Note: the PDK is modified. The flow below ran on ASAP7 with modified .lib files, in which the cells' delays, pin capacitances and power were randomly rescaled. The results are therefore not those of the original ASAP7. The other PDK files (.lef, .gds, wire RC) are unchanged.

--- config.mk ---
export PLATFORM = asap7
export DESIGN_NAME = uart_transmitter
export DESIGN_NICKNAME = d
export VERILOG_FILES = /design/src/rtl/uart_transmitter.sv
export SDC_FILE = /design/constraint.sdc
export NUM_CORES = 1
export LEC_CHECK = 0
export ABC_AREA = 1
export BC_NLDM_LIB_FILES = /design/modified/asap7sc7p5t_AO_RVT_FF_nldm_211120.lib /design/modified/asap7sc7p5t_INVBUF_RVT_FF_nldm_220122.lib /design/modified/asap7sc7p5t_OA_RVT_FF_nldm_211120.lib /design/modified/asap7sc7p5t_SIMPLE_RVT_FF_nldm_211120.lib /design/modified/asap7sc7p5t_SEQ_RVT_FF_nldm_220123.lib
export BUFFER_PORTS_ARGS = -buffer_cell BUFx2_ASAP7_75t_R
export CORE_MARGIN = 0.75
export CORE_UTILIZATION = 55
export CORNER = BC
export DETAILED_ROUTE_END_ITERATION = 8
export GPL_TIMING_DRIVEN = 0
export PLACE_DENSITY = 0.76
export SYNTH_ARGS = -nofsm -noshare
export SYNTH_HDL_FRONTEND = slang
export SYNTH_SLANG_ARGS = --single-unit
export TNS_END_PERCENT = 10
--- constraint.sdc ---
# times in ps, capacitances in fF
create_clock -name baud -period 340 [get_ports baud]
set_clock_uncertainty 20 [all_clocks]
set_input_delay 85 -clock baud [delete_from_list [all_inputs] [get_ports baud]]
set_output_delay 85 -clock baud [all_outputs]
set_load 5 [all_outputs]
--- src/rtl/uart_transmitter.sv ---
// uart_transmitter
//   Buffered asynchronous serial transmitter. Characters are queued in a
//   small FIFO and sent as frames: one start bit (0), char_size data bits
//   LSB first, then one or two stop bits (1). One bit per baud period.
//
// Ports
//   baud       in   bit clock; every state change happens on its rising edge
//   rst        in   asynchronous active-high reset
//   char_size  in   data bits per character (values clamp to 5..8)
//   stop2      in   0 = one stop bit, 1 = two stop bits
//   tx_en      in   permits starting a new frame
//   data_in    in   character to enqueue (bits above char_size ignored)
//   wr_en      in   enqueue data_in on this edge
//   full       out  FIFO holds FIFO_DEPTH entries
//   ovf        out  sticky: a write was dropped because the FIFO was full
//   rdy        out  FIFO empty and no frame in progress
//   tx         out  serial line, registered, idle high
//   state_dbg  out  current FSM state (0 = IDLE, 1 = DATA, 2 = STOP)
//
// Write handshake: wr_en is a one-cycle request with full acting as the
// inverse of ready. A write is accepted on an edge where wr_en=1 and the
// registered full=0; a write on an edge where full=1 is dropped and sets
// ovf, even if a character is popped on that same edge.

module uart_transmitter #(
    parameter int FIFO_DEPTH = 4
) (
    input  logic       baud,
    input  logic       rst,
    input  logic [3:0] char_size,
    input  logic       stop2,
    input  logic       tx_en,
    input  logic [7:0] data_in,
    input  logic       wr_en,
    output logic       full,
    output logic       ovf,
    output logic       rdy,
    output logic       tx,
    output logic [1:0] state_dbg
);

    localparam int AW = $clog2(FIFO_DEPTH);

    typedef enum logic [1:0] {
        IDLE = 2'd0,
        DATA = 2'd1,
        STOP = 2'd2
    } state_t;

    state_t        state;

    logic [7:0]    mem [FIFO_DEPTH];
    logic [AW-1:0] wr_ptr;
    logic [AW-1:0] rd_ptr;
    logic [AW:0]   count;

    logic [7:0]    shreg;      // remaining data bits, shifted out LSB first
    logic [3:0]    bit_cnt;    // data bits already driven in this frame
    logic [3:0]    n_bits;     // clamped char_size latched at frame start
    logic          stop2_q;    // stop2 latched at frame start
    logic          stop_cnt;   // 1 while in the second of two stop periods

    logic          empty;
    logic          push;
    logic          pop;
    logic          last_stop;
    logic [3:0]    size_clamped;

    assign empty = (count == '0);
    assign full  = (count == (AW+1)'(FIFO_DEPTH));
    assign rdy   = empty && (state == IDLE);
    assign state_dbg = state;

    // The edge that ends the final stop period; a new frame may start here
    // directly so back-to-back frames have no idle gap.
    assign last_stop = (state == STOP) && (!stop2_q || stop_cnt);

    // Pop decisions use the registered count, so a character written on the
    // same edge that IDLE sees an empty FIFO only starts on the next edge.
    assign pop  = tx_en && !empty && ((state == IDLE) || last_stop);
    assign push = wr_en && !full;

    always_comb begin
        size_clamped = char_size;
        if (char_size < 4'd5) begin
            size_clamped = 4'd5;
        end else if (char_size > 4'd8) begin
            size_clamped = 4'd8;
        end
    end

    // FIFO storage: no reset needed, the pointers define what is valid.
    always_ff @(posedge baud) begin
        if (push && !rst) begin
            mem[wr_ptr] <= data_in;
        end
    end

    // FIFO pointers, occupancy and overflow flag. Pointers wrap naturally
    // because FIFO_DEPTH is a power of two.
    always_ff @(posedge baud or posedge rst) begin
        if (rst) begin
            wr_ptr <= '0;
            rd_ptr <= '0;
            count  <= '0;
            ovf    <= 1'b0;
        end else begin
            if (push) begin
                wr_ptr <= wr_ptr + 1'b1;
            end
            if (pop) begin
                rd_ptr <= rd_ptr + 1'b1;
            end
            case ({push, pop})
                2'b10:   count <= count + 1'b1;
                2'b01:   count <= count - 1'b1;
                default: count <= count;
            endcase
            if (wr_en && full) begin
                ovf <= 1'b1;
            end
        end
    end

    // Frame sequencer. pop is only ever true in IDLE or at the last stop
    // edge, so it is handled first as the common "start a frame" action.
    always_ff @(posedge baud or posedge rst) begin
        if (rst) begin
            state    <= IDLE;
            tx       <= 1'b1;
            shreg    <= '0;
            bit_cnt  <= '0;
            n_bits   <= 4'd8;
            stop2_q  <= 1'b0;
            stop_cnt <= 1'b0;
        end else if (pop) begin
            tx       <= 1'b0;
            shreg    <= mem[rd_ptr];
            n_bits   <= size_clamped;
            stop2_q  <= stop2;
            bit_cnt  <= '0;
            stop_cnt <= 1'b0;
            state    <= DATA;
        end else begin
            case (state)
                IDLE: begin
                    tx <= 1'b1;
                end
                DATA: begin
                    if (bit_cnt == n_bits) begin
                        tx       <= 1'b1;
                        stop_cnt <= 1'b0;
                        state    <= STOP;
                    end else begin
                        tx      <= shreg[0];
                        shreg   <= {1'b0, shreg[7:1]};
                        bit_cnt <= bit_cnt + 1'b1;
                    end
                end
                STOP: begin
                    tx <= 1'b1;
                    if (last_stop) begin
                        state <= IDLE;
                    end else begin
                        stop_cnt <= 1'b1;
                    end
                end
                default: begin
                    tx    <= 1'b1;
                    state <= IDLE;
                end
            endcase
        end
    end

endmodule

--- asap7_excerpts/config.mk ---
# From asap7/config.mk (excerpt)
# A value set with ?= is a default, which the design's own settings replace.
export DONT_USE_CELLS          = *x1p*_ASAP7* *xp*_ASAP7*
export DONT_USE_CELLS          += SDF* ICG*
export IO_PLACER_H             ?= M4
export IO_PLACER_V             ?= M5
export PLACE_DENSITY ?= 0.60
export MIN_ROUTING_LAYER       ?= M2
export MIN_CLK_ROUTING_LAYER   ?= M4
export MAX_ROUTING_LAYER       ?= M7
--- asap7_excerpts/tech.lef ---
# From asap7/lef/asap7_tech_1x_201209.lef (excerpt)
LAYER M1
  TYPE ROUTING ;
  DIRECTION VERTICAL ;
  PITCH 0.036 ;
  WIDTH 0.018 ;
END M1
LAYER M2
  TYPE ROUTING ;
  DIRECTION HORIZONTAL ;
  WIDTH 0.018 ;
  PITCH 0.045 0.036 ;
END M2
LAYER M3
  TYPE ROUTING ;
  DIRECTION VERTICAL ;
  PITCH 0.036 ;
  WIDTH 0.018 ;
END M3
LAYER M4
  TYPE ROUTING ;
  DIRECTION HORIZONTAL ;
  PITCH 0.048 ;
  WIDTH 0.024 ;
END M4
LAYER M5
  TYPE ROUTING ;
  DIRECTION VERTICAL ;
  PITCH 0.048 ;
  WIDTH 0.024 ;
END M5
LAYER M6
  TYPE ROUTING ;
  DIRECTION HORIZONTAL ;
  PITCH 0.064 ;
  WIDTH 0.032 ;
END M6
LAYER M7
  TYPE ROUTING ;
  DIRECTION VERTICAL ;
  PITCH 0.064 ;
  WIDTH 0.032 ;
  TYPE ROUTING ;
  DIRECTION VERTICAL ;
END M7
# From asap7/lef/asap7sc7p5t_28_R_1x_220121a.lef (excerpt)
SITE asap7sc7p5t
  CLASS CORE ;
  SIZE 0.054 BY 0.270 ;
END asap7sc7p5t
--- asap7_excerpts/setRC.tcl ---
# From asap7/setRC.tcl (excerpt)
# Resistance in kohm and capacitance in fF, per um of wire. Final timing uses extracted values instead.
set_layer_rc -layer M2 -resistance 4.62311E-02 -capacitance 1.84542E-01
set_layer_rc -layer M3 -resistance 3.63251E-02 -capacitance 1.53955E-01
set_layer_rc -layer M4 -resistance 2.03083E-02 -capacitance 1.89434E-01
set_layer_rc -layer M5 -resistance 1.93005E-02 -capacitance 1.71593E-01
set_layer_rc -layer M6 -resistance 1.18619E-02 -capacitance 1.76146E-01
set_layer_rc -layer M7 -resistance 1.25311E-02 -capacitance 1.47030E-01
set_wire_rc -signal -resistance 3.23151E-02 -capacitance 1.73323E-01
set_wire_rc -clock -resistance 5.13971E-02 -capacitance 1.44549E-01
--- asap7_excerpts/modified/cells.lib ---
/* modified .lib: these are not the original PDK's values */
/* Excerpt of the modified library that the flow read. Cells: for some kinds of gate, the type with
   the most instances after synthesis of the first run. Some cells of the worst setup path after
   synthesis of the first run are included. Delay tables are given for some arcs of that path, cut
   to the rows and columns near its slews and loads. Where several tables fit an arc's edges, the
   slowest sets its delay; tables that set no delay on this path are left out. The other tables are
   samples, cut to their first index points. Units and nominal conditions, the same in each file,
   are given once. Everything else is left out. */
/* /design/modified/asap7sc7p5t_AO_RVT_FF_nldm_211120.lib (modified) */
library (asap7sc7p5t_AO_RVT_FF_nldm_211120) {
  delay_model : table_lookup;
  capacitive_load_unit (1,ff);
  leakage_power_unit : "1pW";
  time_unit : "1ps";
  voltage_unit : "1V";
  nom_voltage : 0.77;
  lu_table_template (delay_template_7x7_x1) {
    variable_1 : input_net_transition;
    variable_2 : total_output_net_capacitance;
  }
  power_lut_template (power_template_7x7_x1) {
    variable_1 : input_transition_time;
    variable_2 : total_output_net_capacitance;
  }
  cell (AOI21x1_ASAP7_75t_R) {
    area : 0.11664;
    leakage_power () {
      value : 88.0639;
    }
    pin (Y) {
      direction : output;
      function : "(!A1 * !B) + (!A2 * !B)";
      timing () {
        related_pin : "B";
        timing_sense : negative_unate;
        timing_type : combinational;
        when : "(A1 * !A2)";
        cell_rise (delay_template_7x7_x1) {
          index_1 ("5, 10");
          index_2 ("0.72, 1.44, 2.88");
          values ( \
            "4.62029, 5.77688, 8.06969", \
            "5.5172, 6.68719, 8.96633" \
          );
        }
      }
      internal_power () {
        related_pin : "B";
        when : "(!A1 * !A2)";
        rise_power (power_template_7x7_x1) {
          index_1 ("5, 10");
          index_2 ("0.36, 0.72");
          values ( \
            "0.250096, 0.253778", \
            "0.245887, 0.24793" \
          );
        }
      }
    }
    pin (A1) {
      direction : input;
      capacitance : 1.21499;
      rise_capacitance : 1.19881;
      fall_capacitance : 1.21499;
    }
    pin (A2) {
      direction : input;
      capacitance : 1.06797;
      rise_capacitance : 1.06706;
      fall_capacitance : 1.06797;
    }
    pin (B) {
      direction : input;
      capacitance : 1.21679;
      rise_capacitance : 1.21679;
      fall_capacitance : 1.21435;
    }
  }
}
/* /design/modified/asap7sc7p5t_INVBUF_RVT_FF_nldm_220122.lib (modified) */
library (asap7sc7p5t_INVBUF_RVT_FF_nldm_211120) {
  lu_table_template (delay_template_7x7_x1) {
    variable_1 : input_net_transition;
    variable_2 : total_output_net_capacitance;
  }
  cell (BUFx12f_ASAP7_75t_R) {
    area : 0.26244;
    pin (Y) {
      direction : output;
      function : "A";
      timing () {
        related_pin : "A";
        timing_sense : positive_unate;
        timing_type : combinational;
        cell_rise (delay_template_7x7_x1) {
          index_1 ("20, 40");
          index_2 ("5.76, 11.52");
          values ( \
            "15.4627, 17.3019", \
            "18.8045, 20.6743" \
          );
        }
      }
    }
    pin (A) {
      direction : input;
      capacitance : 2.73184;
      rise_capacitance : 2.73184;
      fall_capacitance : 2.72676;
    }
  }
  cell (BUFx2_ASAP7_75t_R) {
    area : 0.0729;
    leakage_power () {
      value : 96.5462;
    }
    pin (Y) {
      direction : output;
      function : "A";
    }
    pin (A) {
      direction : input;
      capacitance : 0.605894;
      rise_capacitance : 0.605894;
      fall_capacitance : 0.605541;
    }
  }
  cell (INVx1_ASAP7_75t_R) {
    area : 0.04374;
    leakage_power () {
      value : 58.0568;
    }
    pin (Y) {
      direction : output;
      function : "!A";
      timing () {
        related_pin : "A";
        timing_sense : negative_unate;
        timing_type : combinational;
        cell_fall (delay_template_7x7_x1) {
          index_1 ("5, 10");
          index_2 ("11.52, 23.04, 46.08");
          values ( \
            "30.5963, 57.958, 112.742", \
            "32.1934, 59.5509, 114.296" \
          );
        }
      }
    }
    pin (A) {
      direction : input;
      capacitance : 0.991388;
      rise_capacitance : 0.991333;
      fall_capacitance : 0.991388;
    }
  }
}
/* /design/modified/asap7sc7p5t_OA_RVT_FF_nldm_211120.lib (modified) */
library (asap7sc7p5t_OA_RVT_FF_nldm_211120) {
  lu_table_template (delay_template_7x7_x1) {
    variable_1 : input_net_transition;
    variable_2 : total_output_net_capacitance;
  }
  cell (OAI21x1_ASAP7_75t_R) {
    area : 0.11664;
    leakage_power () {
      value : 202.38;
    }
    pin (Y) {
      direction : output;
      function : "(!A1 * !A2) + (!B)";
      timing () {
        related_pin : "A1";
        timing_sense : negative_unate;
        timing_type : combinational;
        cell_rise (delay_template_7x7_x1) {
          index_1 ("5, 10, 20");
          index_2 ("0.72, 1.44, 2.88");
          values ( \
            "6.63297, 8.29983, 11.5249", \
            "7.94268, 9.5834, 12.8183", \
            "10.1285, 12.1578, 15.623" \
          );
        }
      }
    }
    pin (A1) {
      direction : input;
      capacitance : 1.59858;
      rise_capacitance : 1.59858;
      fall_capacitance : 1.58015;
    }
    pin (A2) {
      direction : input;
      capacitance : 1.39181;
      rise_capacitance : 1.39012;
      fall_capacitance : 1.39181;
    }
    pin (B) {
      direction : input;
      capacitance : 1.77877;
      rise_capacitance : 1.77797;
      fall_capacitance : 1.77877;
    }
  }
}
/* /design/modified/asap7sc7p5t_SIMPLE_RVT_FF_nldm_211120.lib (modified) */
library (asap7sc7p5t_SIMPLE_RVT_FF_nldm_250407) {
  lu_table_template (delay_template_7x7) {
    variable_1 : input_net_transition;
    variable_2 : total_output_net_capacitance;
  }
  power_lut_template (power_template_7x7) {
    variable_1 : input_transition_time;
    variable_2 : total_output_net_capacitance;
  }
  cell (AND2x2_ASAP7_75t_R) {
    area : 0.08748;
    cell_leakage_power : 143.482;
    leakage_power () {
      value : 143.482;
    }
    pin (Y) {
      direction : output;
      function : "(A * B)";
    }
    pin (A) {
      direction : input;
      capacitance : 0.661667;
      rise_capacitance : 0.661667;
      fall_capacitance : 0.648456;
    }
    pin (B) {
      direction : input;
      capacitance : 0.675103;
      rise_capacitance : 0.674083;
      fall_capacitance : 0.675103;
    }
  }
  cell (AND3x4_ASAP7_75t_R) {
    area : 0.20412;
    pin (Y) {
      direction : output;
      function : "(A * B * C)";
      timing () {
        related_pin : "C";
        timing_sense : positive_unate;
        timing_type : combinational;
        cell_fall (delay_template_7x7) {
          index_1 ("160, 320");
          index_2 ("2.88, 5.76");
          values ( \
            "34.5409, 36.515", \
            "47.4419, 49.6822" \
          );
        }
      }
    }
    pin (A) {
      direction : input;
      capacitance : 1.26975;
      rise_capacitance : 1.26738;
      fall_capacitance : 1.26975;
    }
    pin (B) {
      direction : input;
      capacitance : 1.21763;
      rise_capacitance : 1.21763;
      fall_capacitance : 1.17986;
    }
    pin (C) {
      direction : input;
      capacitance : 1.25914;
      rise_capacitance : 1.25914;
      fall_capacitance : 1.22008;
    }
  }
  cell (NAND2x1_ASAP7_75t_R) {
    area : 0.08748;
    cell_leakage_power : 78.1344;
    leakage_power () {
      value : 78.1344;
    }
    pin (Y) {
      direction : output;
      function : "(!A) + (!B)";
    }
    pin (A) {
      direction : input;
      capacitance : 1.2732;
      rise_capacitance : 1.2732;
      fall_capacitance : 1.23347;
    }
    pin (B) {
      direction : input;
      capacitance : 1.27505;
      rise_capacitance : 1.27315;
      fall_capacitance : 1.27505;
    }
  }
  cell (NAND2x2_ASAP7_75t_R) {
    area : 0.1458;
    pin (Y) {
      direction : output;
      function : "(!A) + (!B)";
      timing () {
        related_pin : "B";
        timing_sense : negative_unate;
        timing_type : combinational;
        cell_rise (delay_template_7x7) {
          index_1 ("10, 20");
          index_2 ("5.76, 11.52");
          values ( \
            "8.71193, 13.5394", \
            "10.7992, 15.6426" \
          );
        }
      }
    }
    pin (A) {
      direction : input;
      capacitance : 2.47693;
      rise_capacitance : 2.47693;
      fall_capacitance : 2.4027;
    }
    pin (B) {
      direction : input;
      capacitance : 2.62168;
      rise_capacitance : 2.61718;
      fall_capacitance : 2.62168;
    }
  }
  cell (NOR2x1_ASAP7_75t_R) {
    area : 0.08748;
    cell_leakage_power : 64.2221;
    leakage_power () {
      value : 64.2221;
    }
    pin (Y) {
      direction : output;
      function : "(!A * !B)";
      timing () {
        related_pin : "B";
        timing_sense : negative_unate;
        timing_type : combinational;
        cell_fall (delay_template_7x7) {
          index_1 ("10, 20, 40");
          index_2 ("0.72, 1.44");
          values ( \
            "4.18531, 5.35267", \
            "5.19807, 6.74164", \
            "6.55856, 8.56497" \
          );
        }
      }
      internal_power () {
        related_pin : "B";
        rise_power (power_template_7x7) {
          index_1 ("5, 10, 20");
          index_2 ("0.72, 1.44, 2.88");
          values ( \
            "0.361322, 0.369672, 0.376388", \
            "0.352038, 0.358963, 0.368088", \
            "0.350397, 0.353911, 0.359731" \
          );
        }
      }
    }
    pin (A) {
      direction : input;
      capacitance : 1.43806;
      rise_capacitance : 1.38963;
      fall_capacitance : 1.43806;
    }
    pin (B) {
      direction : input;
      capacitance : 1.45753;
      rise_capacitance : 1.45753;
      fall_capacitance : 1.45494;
    }
  }
  cell (OR3x1_ASAP7_75t_R) {
    area : 0.08748;
    cell_leakage_power : 159.447;
    leakage_power () {
      value : 159.447;
    }
    pin (Y) {
      direction : output;
      function : "(A) + (B) + (C)";
      timing () {
        related_pin : "A";
        timing_sense : positive_unate;
        timing_type : combinational;
        cell_rise (delay_template_7x7) {
          index_1 ("5, 10");
          index_2 ("0.72, 1.44, 2.88");
          values ( \
            "5.5919, 6.75702, 8.94085", \
            "6.37963, 7.54622, 9.73426" \
          );
        }
      }
    }
    pin (A) {
      direction : input;
      capacitance : 0.908636;
      rise_capacitance : 0.908636;
      fall_capacitance : 0.906929;
    }
    pin (B) {
      direction : input;
      capacitance : 0.85233;
      rise_capacitance : 0.836029;
      fall_capacitance : 0.85233;
    }
    pin (C) {
      direction : input;
      capacitance : 0.898313;
      rise_capacitance : 0.880097;
      fall_capacitance : 0.898313;
    }
  }
  cell (TIEHIx1_ASAP7_75t_R) {
    area : 0.04374;
    cell_leakage_power : 1.1243;
    leakage_power () {
      value : 1.1243;
    }
    pin (H) {
      direction : output;
      function : "1";
    }
  }
  cell (XOR2x2_ASAP7_75t_R) {
    area : 0.16038;
    cell_leakage_power : 283.896;
    leakage_power () {
      value : 283.896;
    }
    pin (Y) {
      direction : output;
      function : "(A * !B) + (!A * B)";
      timing () {
        related_pin : "A";
        timing_sense : non_unate;
        timing_type : combinational;
        cell_rise (delay_template_7x7) {
          index_1 ("5, 10");
          index_2 ("1.44, 2.88");
          values ( \
            "17.3685, 19.3123", \
            "18.4717, 20.4187" \
          );
        }
      }
    }
    pin (A) {
      direction : input;
      capacitance : 1.33441;
      rise_capacitance : 1.23108;
      fall_capacitance : 1.33441;
    }
    pin (B) {
      direction : input;
      capacitance : 1.44953;
      rise_capacitance : 1.44953;
      fall_capacitance : 1.44077;
    }
  }
}
/* /design/modified/asap7sc7p5t_SEQ_RVT_FF_nldm_220123.lib (modified) */
library (asap7sc7p5t_SEQ_RVT_FF_nldm_220123) {
  lu_table_template (delay_template_7x7) {
    variable_1 : input_net_transition;
    variable_2 : total_output_net_capacitance;
  }
  power_lut_template (passive_power_template_7x1) {
    variable_1 : input_transition_time;
  }
  cell (DFFHQNx1_ASAP7_75t_R) {
    area : 0.2916;
    leakage_power () {
      value : 217.005;
    }
    pin (QN) {
      direction : output;
      function : "IQN";
      timing () {
        related_pin : "CLK";
        timing_sense : non_unate;
        timing_type : rising_edge;
        cell_rise (delay_template_7x7) {
          index_1 ("5, 10, 20");
          index_2 ("0.72, 1.44");
          values ( \
            "26.6664, 29.2981", \
            "27.909, 30.5092", \
            "29.9344, 32.5678" \
          );
        }
      }
    }
    pin (CLK) {
      direction : input;
      capacitance : 0.673393;
      rise_capacitance : 0.667509;
      fall_capacitance : 0.673393;
      internal_power () {
        when : "(!D * !QN)";
        fall_power (passive_power_template_7x1) {
          index_1 ("5, 10");
          values ( \
            "0.525555, 0.521313" \
          );
        }
      }
    }
    pin (D) {
      direction : input;
      capacitance : 0.801542;
      rise_capacitance : 0.801542;
      fall_capacitance : 0.79884;
    }
    ff (IQN,IQNN) {
      clocked_on : "CLK";
      next_state : "!D";
    }
  }
}
(results with the modified .lib)
* After elaboration in Yosys (flattened, before gate mapping)
Memories as Yosys holds them, arrays and structs flattened. Cells that the tools add are included.
Word-level totals: input bits 17, word-level logic and storage cells 73, register bits after elaboration 29, bits in writable memories 32, output and inout port bits 6, memories kept 1
Operators by class: multiplexer cells 22, add/subtract/negate cells 5, equality and inequality tests 11, magnitude comparators 2, reductions and logical operators 21
Memory list:
- mem | depth 4, width 8, rd ports 1, clocked after Yosys merged registers in 0, write ports 1, RTL line 52 | logic [7:0] mem [FIFO_DEPTH];
Operators with widths (count):
- 2-to-1 mux 8 bit | 3
- 2-to-1 mux 4 bit | 5
- inequality test 3 bit, second input constant | 3
- 2-to-1 mux 1 bit | 8
- logical AND 1 bit | 7
- 2-to-1 mux 2 bit | 3
- one-hot mux 2 bit (3 select lines) | 1
- one-hot mux 3 bit (2 select lines) | 1
- AND reduction 3 bit | 2
- adder 2 x 1 -> 2 bit, second input constant | 2
- adder 4 x 1 -> 4 bit, second input constant | 1
- == test 2 x 1 -> 1 bit, second input constant | 2
- == test 2 bit, second input constant | 2
- == test 4 bit | 1
- greater-than comparator 4 bit, second input constant | 1
- logical NOT 1 bit | 4
- less-than comparator 4 x 3 -> 1 bit, second input constant | 1
- inequality test 2 bit, second input constant | 2
- nonzero test 2 bit | 2
- adder 3 x 1 -> 3 bit, second input constant | 1
- == test 3 bit, second input constant | 1
- logical NOT 3 bit | 1
- nonzero test 3 bit | 1
- subtractor 3 x 1 -> 3 bit, second input constant | 1
- other kinds (4) | 5

* Longest topological paths before layout
Gate-level depths: netlist of the first run.
depth after elaboration 7, mapped depth 9, gate-level depth less buffers 7

* Least setup slack after synthesis of the first run
Ideal clock, no wire load.
path kind in2reg, start point input port rst, end point memory mem[3][5], path slack 63.4 ps, arrival 244.7 ps, stages 6, cell sequence INVx1 AND3x4 NAND2x2 BUFx12f NOR2x1 AOI21x1
On the way: longest elaborated chain between the ends 4
Ends and longest elaborated chain:
- start: declaration | RTL line 29 | input logic rst,
- logical NOT 1 bit (no source line)
- logical AND 1 bit | RTL line 94 | if (push && !rst) begin
- 2-to-1 mux 1 bit | RTL line 94
- 2-to-1 mux 1 bit (implied by the code) | RTL line 95 | mem[wr_ptr] <= data_in;
- end: declaration | RTL line 52
Every way passes these cells.

* Worst setup path after layout of the first run
start point input port rst, end point memory mem[3][6]
Same word-level chain as after synthesis.

* The excerpt's cells in the synthesized netlist of the first run
Cells by type:
- NOR2x1 | count 52, area 4.549 um2
- AOI21x1 | count 40, area 4.666 um2
- DFFHQNx1 | count 32, area 9.331 um2
- INVx1 | count 28, area 1.225 um2
- NAND2x1 | count 24, area 2.100 um2
- XOR2x2 | count 12, area 1.925 um2
- AND2x2 | count 8, area 0.700 um2
- BUFx2 | count 8, area 0.583 um2
- NAND2x2 | count 4, area 0.583 um2
- BUFx12f | count 3, area 0.787 um2
- OR3x1 | count 3, area 0.262 um2
- OAI21x1 | count 2, area 0.233 um2
- AND3x4 | count 1, area 0.204 um2
- TIEHIx1 | count 1, area 0.044 um2
- other types (18) | count 105, area 19.377 um2
- total | count 323, area 46.569 um2

* Worst setup path after synthesis of the first run, arc by arc
Ideal clock, no wire load.
Start of the path: path kind in2reg, arrival at the input port 85.0 ps
Arc by arc:
- INVx1 | timing arc A -> Y, transitions rise -> fall, input transition 0.0 ps, output load 33.37 fF, arc delay 80.9 ps
- AND3x4 | timing arc C -> Y, transitions fall -> fall, input transition 168.6 ps, output load 5.24 fF, arc delay 36.9 ps
- NAND2x2 | timing arc B -> Y, transitions fall -> rise, input transition 10.3 ps, output load 11.48 fF, arc delay 13.6 ps
- BUFx12f | timing arc A -> Y, transitions rise -> rise, input transition 26.6 ps, output load 11.45 fF, arc delay 18.4 ps
- NOR2x1 | timing arc B -> Y, transitions rise -> fall, input transition 10.6 ps, output load 1.21 fF, arc delay 5.1 ps
- AOI21x1 | timing arc B -> Y, transitions fall -> rise, input transition 5.6 ps, output load 0.80 fF, arc delay 4.9 ps
End of the path: arrival 244.7 ps, required time 308.1 ps, path slack 63.4 ps

(results with the modified .lib)
==> results.yml, run 1 <==
run_status:
  status: "complete, no violations"
floorplanning:
  fp.dieH_um: 10.70
  ios: 23
  rows: 33
  die-area_um2: 114.5
  coreArea_um2: 81.79
  start_util_pct: 56.93
  die_w_um: 10.70
cells_and_area:
  mostFrequentLayoutCells: "NOR2x1 (52), AOI21x1 (40), BUFx2 (37)"
  antennaDiodeCount: 0
  nets: 399
  final_common_cell: "NOR2x1"
  syn2layout_area_growth_pct: 13.30
  drive_above_1_share_pct: 21.96
  fill_cells: 443
run:
  cap_violations: 0
yosys:
  synth_seq_cells: 61
  synthArstFlopShare_pct: 47.54
  synth_compound_area_share_pct: 21.73
  synthCells: 323
  synth_comb_area_leader: "simple AND/OR/NAND/NOR gates"
  yosys_warnings: 1
  yosys.area.top_type: "DFFASRHQNx1"
  synth_area_leaders: "DFFASRHQNx1 (24%), DFFHQNx1 (20%), AOI21x1 (10%), NOR2x1 (9.8%), AO21x1 (6.2%)"
  synth-simple-area-share_pct: 22.51
  synth_xor_area_share_pct: 4.477
  syn_area_um2: 46.57
  yosysUniqueCellTypes: 32
  synthFlopType: "DFFHQNx1"
  synth_top_cell_area_share_pct: 23.61
  syn_area_per_cell_um2: 0.1442
  yosysSeqAreaShare_pct: 43.64
  synth_fa_ha_area_share_pct: 0
power_and_ir_drop:
  p_total_w: 0.001353
  power_density_nw_per_um2: 25640
  p_leak_nw: 36.94
  ir_drop_mv: 5.591
  switching_power_w: 0.0006886
  comb_power_share_pct: 51.2
  p_seq_share_pct: 34.0
  switching_share_pct: 50.90
  power.internal_w: 0.0006642
  clkPwrFrac_pct: 14.8
drt:
  vias: 2805
  wirelength_um: 701
  m2Wirelength_um: 292
  wl_per_cell_um: 1.547
  m4_length_um: 36
  wl_m3_um: 356
  drc_errors: 0
  vias_per_cell: 6.192
  firstDrtPassIters: 4
  drt_iter0_markers: 33
  ant_nets: 0
setup_path:
  startpoint_type: "input pin"
  worstSetupPathType: "input pin to flop"
  critical_path.endpoint_type: "flop"
  cp.required_ps: 358
  crit_path_max_fanout: 31
  crit_path_max_incr_delay_ps: 90
  critPathSlowestCell: "INVx1"
  cp.arrival_ps: 276
  crit_chain: "BUFx2 -> INVx1 -> AND3x4 -> NAND2x2 -> BUFx12f -> NOR2x1 -> AOI21x1"
timing:
  rsz0062_at_grt: "no"
  tightest_slew_ps: 262.3
  finalSetupViolations: 0
  hold_viol: 0
  slew_headroom_pct: 18.03
  min_period_ps: 257.6
  tns_ps: 0
  fmax_mhz: 3882
  drv_slew: 0
  fin_crit_sh_pct: 75.77
grt:
  overflow: 0
  grt.total_usage_pct: 8.252
  grt_max_degree: 32
  grt_pass1_vias: 2643
  grt_pass1_wl_um: 1182
clock_network:
  numClockSinks: 61
  cts_root_buf: "BUFx2"
  htree_levels: 3
  clkTransAtPathRegs_ps: 26
  cts_tree: "done"
  cts_inserted_buffers: 9
  cts_hold_buf: 0
  cts_setup_buffers: 0
  insertion_delay_ps: 48
  cts_resized: 0
  cts_buffer_depth: 2
place:
  hpwlAfterDp_um: 528.6
  port_buffers: 20
  gp_congestion: 0.5523
worst_hold_path:
  hold_class: "flop to flop"
## power by group through the flow
stage	clock, W	combinational, W	sequential (W)
floorplan	0	0.000624	0.000458
global placement	0	0.000685	0.000467
detailed placement	0	0.000693	0.000469
CTS	0.000202	0.000695	0.000461
global route	0.000211	0.000729	0.000469
finish	0.000200	0.000693	0.000460
## worst max-delay path: cells and delay by family
family	cells	cell delay, ps
compound gates	1	5
buf+inv	3	119
simple gates	3	61
## sequential cells by signal, summed over array words and instances, names as in the netlist, 2 cells and up
name       cells
mem           32
shreg          8
bit_cnt        4
n_bits         4
count          3
rd_ptr         2
state_dbg      2
wr_ptr         2
## cells by family after synthesis
group           count (synthesis)
buf+inv                        48
xor+xnor                       13
simple gates                  110
flops                          61
compound gates                 90
other cells                     1
## cell type report
cell class                 instances  area [µm²]  share of cell area (%)
clock buffer                      13       1.385                   2.625
timing repair buffer              20       1.458                   2.763
tap                               66       1.925                   3.647
inverter                          30       1.356                   2.570
sequential                        61       20.32                   38.52
multi-input combinational        213       22.69                   43.00
clock inverter                     3      0.2041                  0.3868
buffer                            18       2.158                   4.090
tie                               29       1.268                   2.404
## metal layers
layer,track usage (%),share of wire [%]
M2,18.08,42
M3,16.85,51
M4,2.201,5.1
M5,3.156,2.3
M6,0,0
M7,0,0
## path summary, 6_finish.rpt
| path | slack, ps | end | startpoint | cells after the start |
|---|---|---|---|---|
| max reg2reg | 157 | mem[1][5] | count[2] | 8 |
| max in group asynchronous | 132 | n_bits[3] | rst | 2 |
| min in group asynchronous | 85 | wr_ptr[1] | rst | 2 |
| min | 7 | mem[0][3] | mem[0][3] | 1 |
| min reg2reg | 7 | mem[0][3] | mem[0][3] | 1 |
| max | 82 | mem[3][6] | rst | 7 |
## synth_stat cells, types with 6 or more instances
master	number
DFFASRHQNx1	29
AOI22x1	7
AND2x2	8
NOR2x1	52
BUFx2	8
NAND2x1	24
XOR2x2	12
AO21x1	33
AOI21x1	40
DFFHQNx1	32
INVx1	28
AOI211x1	6
AND3x1	8
## through the flow
| step | util [%] | area, µm² | cells | setup WS (ps) | hold WS, ps |
|---|---|---|---|---|---|
| 2_1_floorplan | - | 47.79 | 351 | 63.40 | 5.243 |
| 3_3_place_gp | 62.57 | 51.18 | 437 | 31.21 | 5.996 |
| 3_5_place_dp | 62.57 | 51.18 | 437 | 27.34 | 6.233 |
| 4_1_cts | 64.51 | 52.77 | 453 | 79.04 | 6.535 |
| 5_1_grt | 64.51 | 52.77 | 453 | 72.06 | 7.543 |
| 6_report | 64.51 | 52.77 | 453 | 82.39 | 6.743 |
No activity file was read; power rests on OpenSTA's default activity.
==> run 2, diff against run 1 <==
--- a/config.mk
+++ b/config.mk
@@ -13,7 +13,7 @@
 export CORNER = BC
 export DETAILED_ROUTE_END_ITERATION = 8
 export GPL_TIMING_DRIVEN = 0
-export PLACE_DENSITY = 0.76
+export PLACE_DENSITY = 0.79
 export SYNTH_ARGS = -nofsm -noshare
 export SYNTH_HDL_FRONTEND = slang
 export SYNTH_SLANG_ARGS = --single-unit
==> constraint.sdc (replaced) <==
# times in ps, capacitances in fF
create_clock -name baud -period 220 [get_ports baud]
set_clock_uncertainty 20 [all_clocks]
set_input_delay 55 -clock baud [delete_from_list [all_inputs] [get_ports baud]]
set_output_delay 55 -clock baud [all_outputs]
set_load 5 [all_outputs]
(results with the modified .lib)
==> run 2 against run 1 <==
Compared with the run above:
- sequential power up 54%
- via count unchanged
- register-to-register slack worse by 120 ps
==> results.yml, run 2 (synthesized netlist as in run 1, its figures left out) <==
cells_and_area:
  largest_register_ffs: 32
  drive_above_1_share_pct: 24.75
  antennaDiodeCount: 0
  mostFrequentLayoutCells: "NOR2x1 (52), BUFx2 (49), AOI21x1 (40)"
  reg_top3: "mem (32), shreg (8)"
  final_common_cell: "NOR2x1"
  regMostFlops: "mem"
  nets: 412
  syn2layout_area_growth_pct: 14.71
setup_path:
  crit_path_max_fanout: 6
  rrSetupSlack_ps: 41
  startpoint_type: "flop"
  cp.required_ps: 145
  critical_path.endpoint_type: "primary output"
  worstSetupPathType: "flop to primary output"
  cp.arrival_ps: 140
floorplanning:
  rows: 33
  die-area_um2: 114.5
  coreArea_um2: 81.79
  ios: 23
  start_util_pct: 56.93
  fp.dieH_um: 10.70
  die_w_um: 10.70
clock_network:
  htree_levels: 3
  numClockSinks: 61
  clkTransAtPathRegs_ps: 27
  cts_root_buf: "BUFx2"
  cts_buffer_depth: 2
  cts_inserted_buffers: 9
  cts_tree: "done"
  insertion_delay_ps: 47
grt:
  grt_pass1_vias: 2648
  grt.total_usage_pct: 8.213
  grt_max_degree: 32
  overflow: 0
  grt_pass1_wl_um: 1181
timing:
  tightest_slew_ps: 136.5
  finalSetupViolations: 0
  rsz0062_at_grt: "no"
  drv_slew: 0
  hold_viol: 0
  slew_headroom_pct: 57.35
  min_period_ps: 214.9
  hold_slack_ps: 2.997
  fmax_mhz: 4653
  fin_crit_sh_pct: 97.68
place:
  gp_congestion: 0.5442
  port_buffers: 20
  hpwlAfterDp_um: 527.7
drt:
  vias_per_cell: 6.019
  m2Wirelength_um: 264
  drc_errors: 0
  drt_iter0_markers: 57
  wl_per_cell_um: 1.494
  ant_nets: 0
  vias: 2805
  wirelength_um: 696
  wl_m3_um: 367
  firstDrtPassIters: 3
  m4_length_um: 53
run:
  cap_violations: 0
worst_hold_path:
  hold_class: "input pin to flop"
power_and_ir_drop:
  p_total_w: 0.002056
  power_density_nw_per_um2: 38490
  p_leak_nw: 37.30
  ir_drop_mv: 9.109
run_status:
  status: "complete, no violations"
run 2: changes by cell type in the layout (fill, tap and decap cells not counted):
cell and delta:
BUFx2 +12, BUFx3 +2, INVx3 +2, BUFx16f -1, BUFx8 -1, INVx1 -1
run 2: layout make-up:
type / instances / area, µm²
Clock buffer: 12 / 0.9623
Fill cell: 427 / 28.37
Clock inverter: 4 / 0.2916
Tap cell: 66 / 1.925
Buffer: 18 / 2.158
Multi-Input combinational cell: 213 / 22.69
Tie cell: 29 / 1.268
Sequential cell: 61 / 20.32
Timing Repair Buffer: 33 / 2.435
Inverter: 30 / 1.371
run 2: through the flow:
step / utilization, % / setup WS [ps] / area, µm² / cells / setup TNS (ps)
finish: 65.31 / 5.106 / 53.42 / 466 / 0
global route: 65.31 / 0.1517 / 53.42 / 466 / 0
CTS: 64.74 / 1.481 / 52.95 / 460 / 0
detailed placement: 62.58 / -11.03 / 51.19 / 437 / -50.85
global placement: 62.58 / -9.570 / 51.19 / 437 / -43.84
floorplan: - / 22.32 / 47.81 / 351 / 0
run 2: worst max-delay path, cell delays in order (launching register included):
cell and delay (ps):
DFFASRHQNx1 36, BUFx6f 16, AND2x4 11, AND2x2 10, BUFx2 18
run 2: power by group:
part	switching [W]	internal, W
Clock	0.000189	0.0000770
Sequential	0.000171	0.000537
Combinational	0.000705	0.000378
run 2: worst paths after layout:
kind                       startpoint    endpoint  cells past startpoint
max                          count[0]        full                      4
min in group asynchronous         rst  bit_cnt[2]                      2
max reg2reg                  count[2]    shreg[3]                      7
max in group asynchronous         rst          tx                      2
min                             stop2     stop2_q                      3
min reg2reg                 mem[2][3]   mem[2][3]                      1
run 2: routing by layer:
metal	vias up	GRT usage, %	part of all wire, %
M7	-	0	0
M6	0	0	0
M5	0	1.991	1.6
M4	19	3.247	7.6
M3	97	17.63	53
M2	1524	17.00	38
M1	1165	-	-
run 2: repair_timing:
item                                   4_1_cts  5_1_grt
endpoints found under the hold margin       12       11
setup buffers                                0        1
hold buffers                                 7        5
setup endpoints to repair                    0        2
resized for setup                            0        1
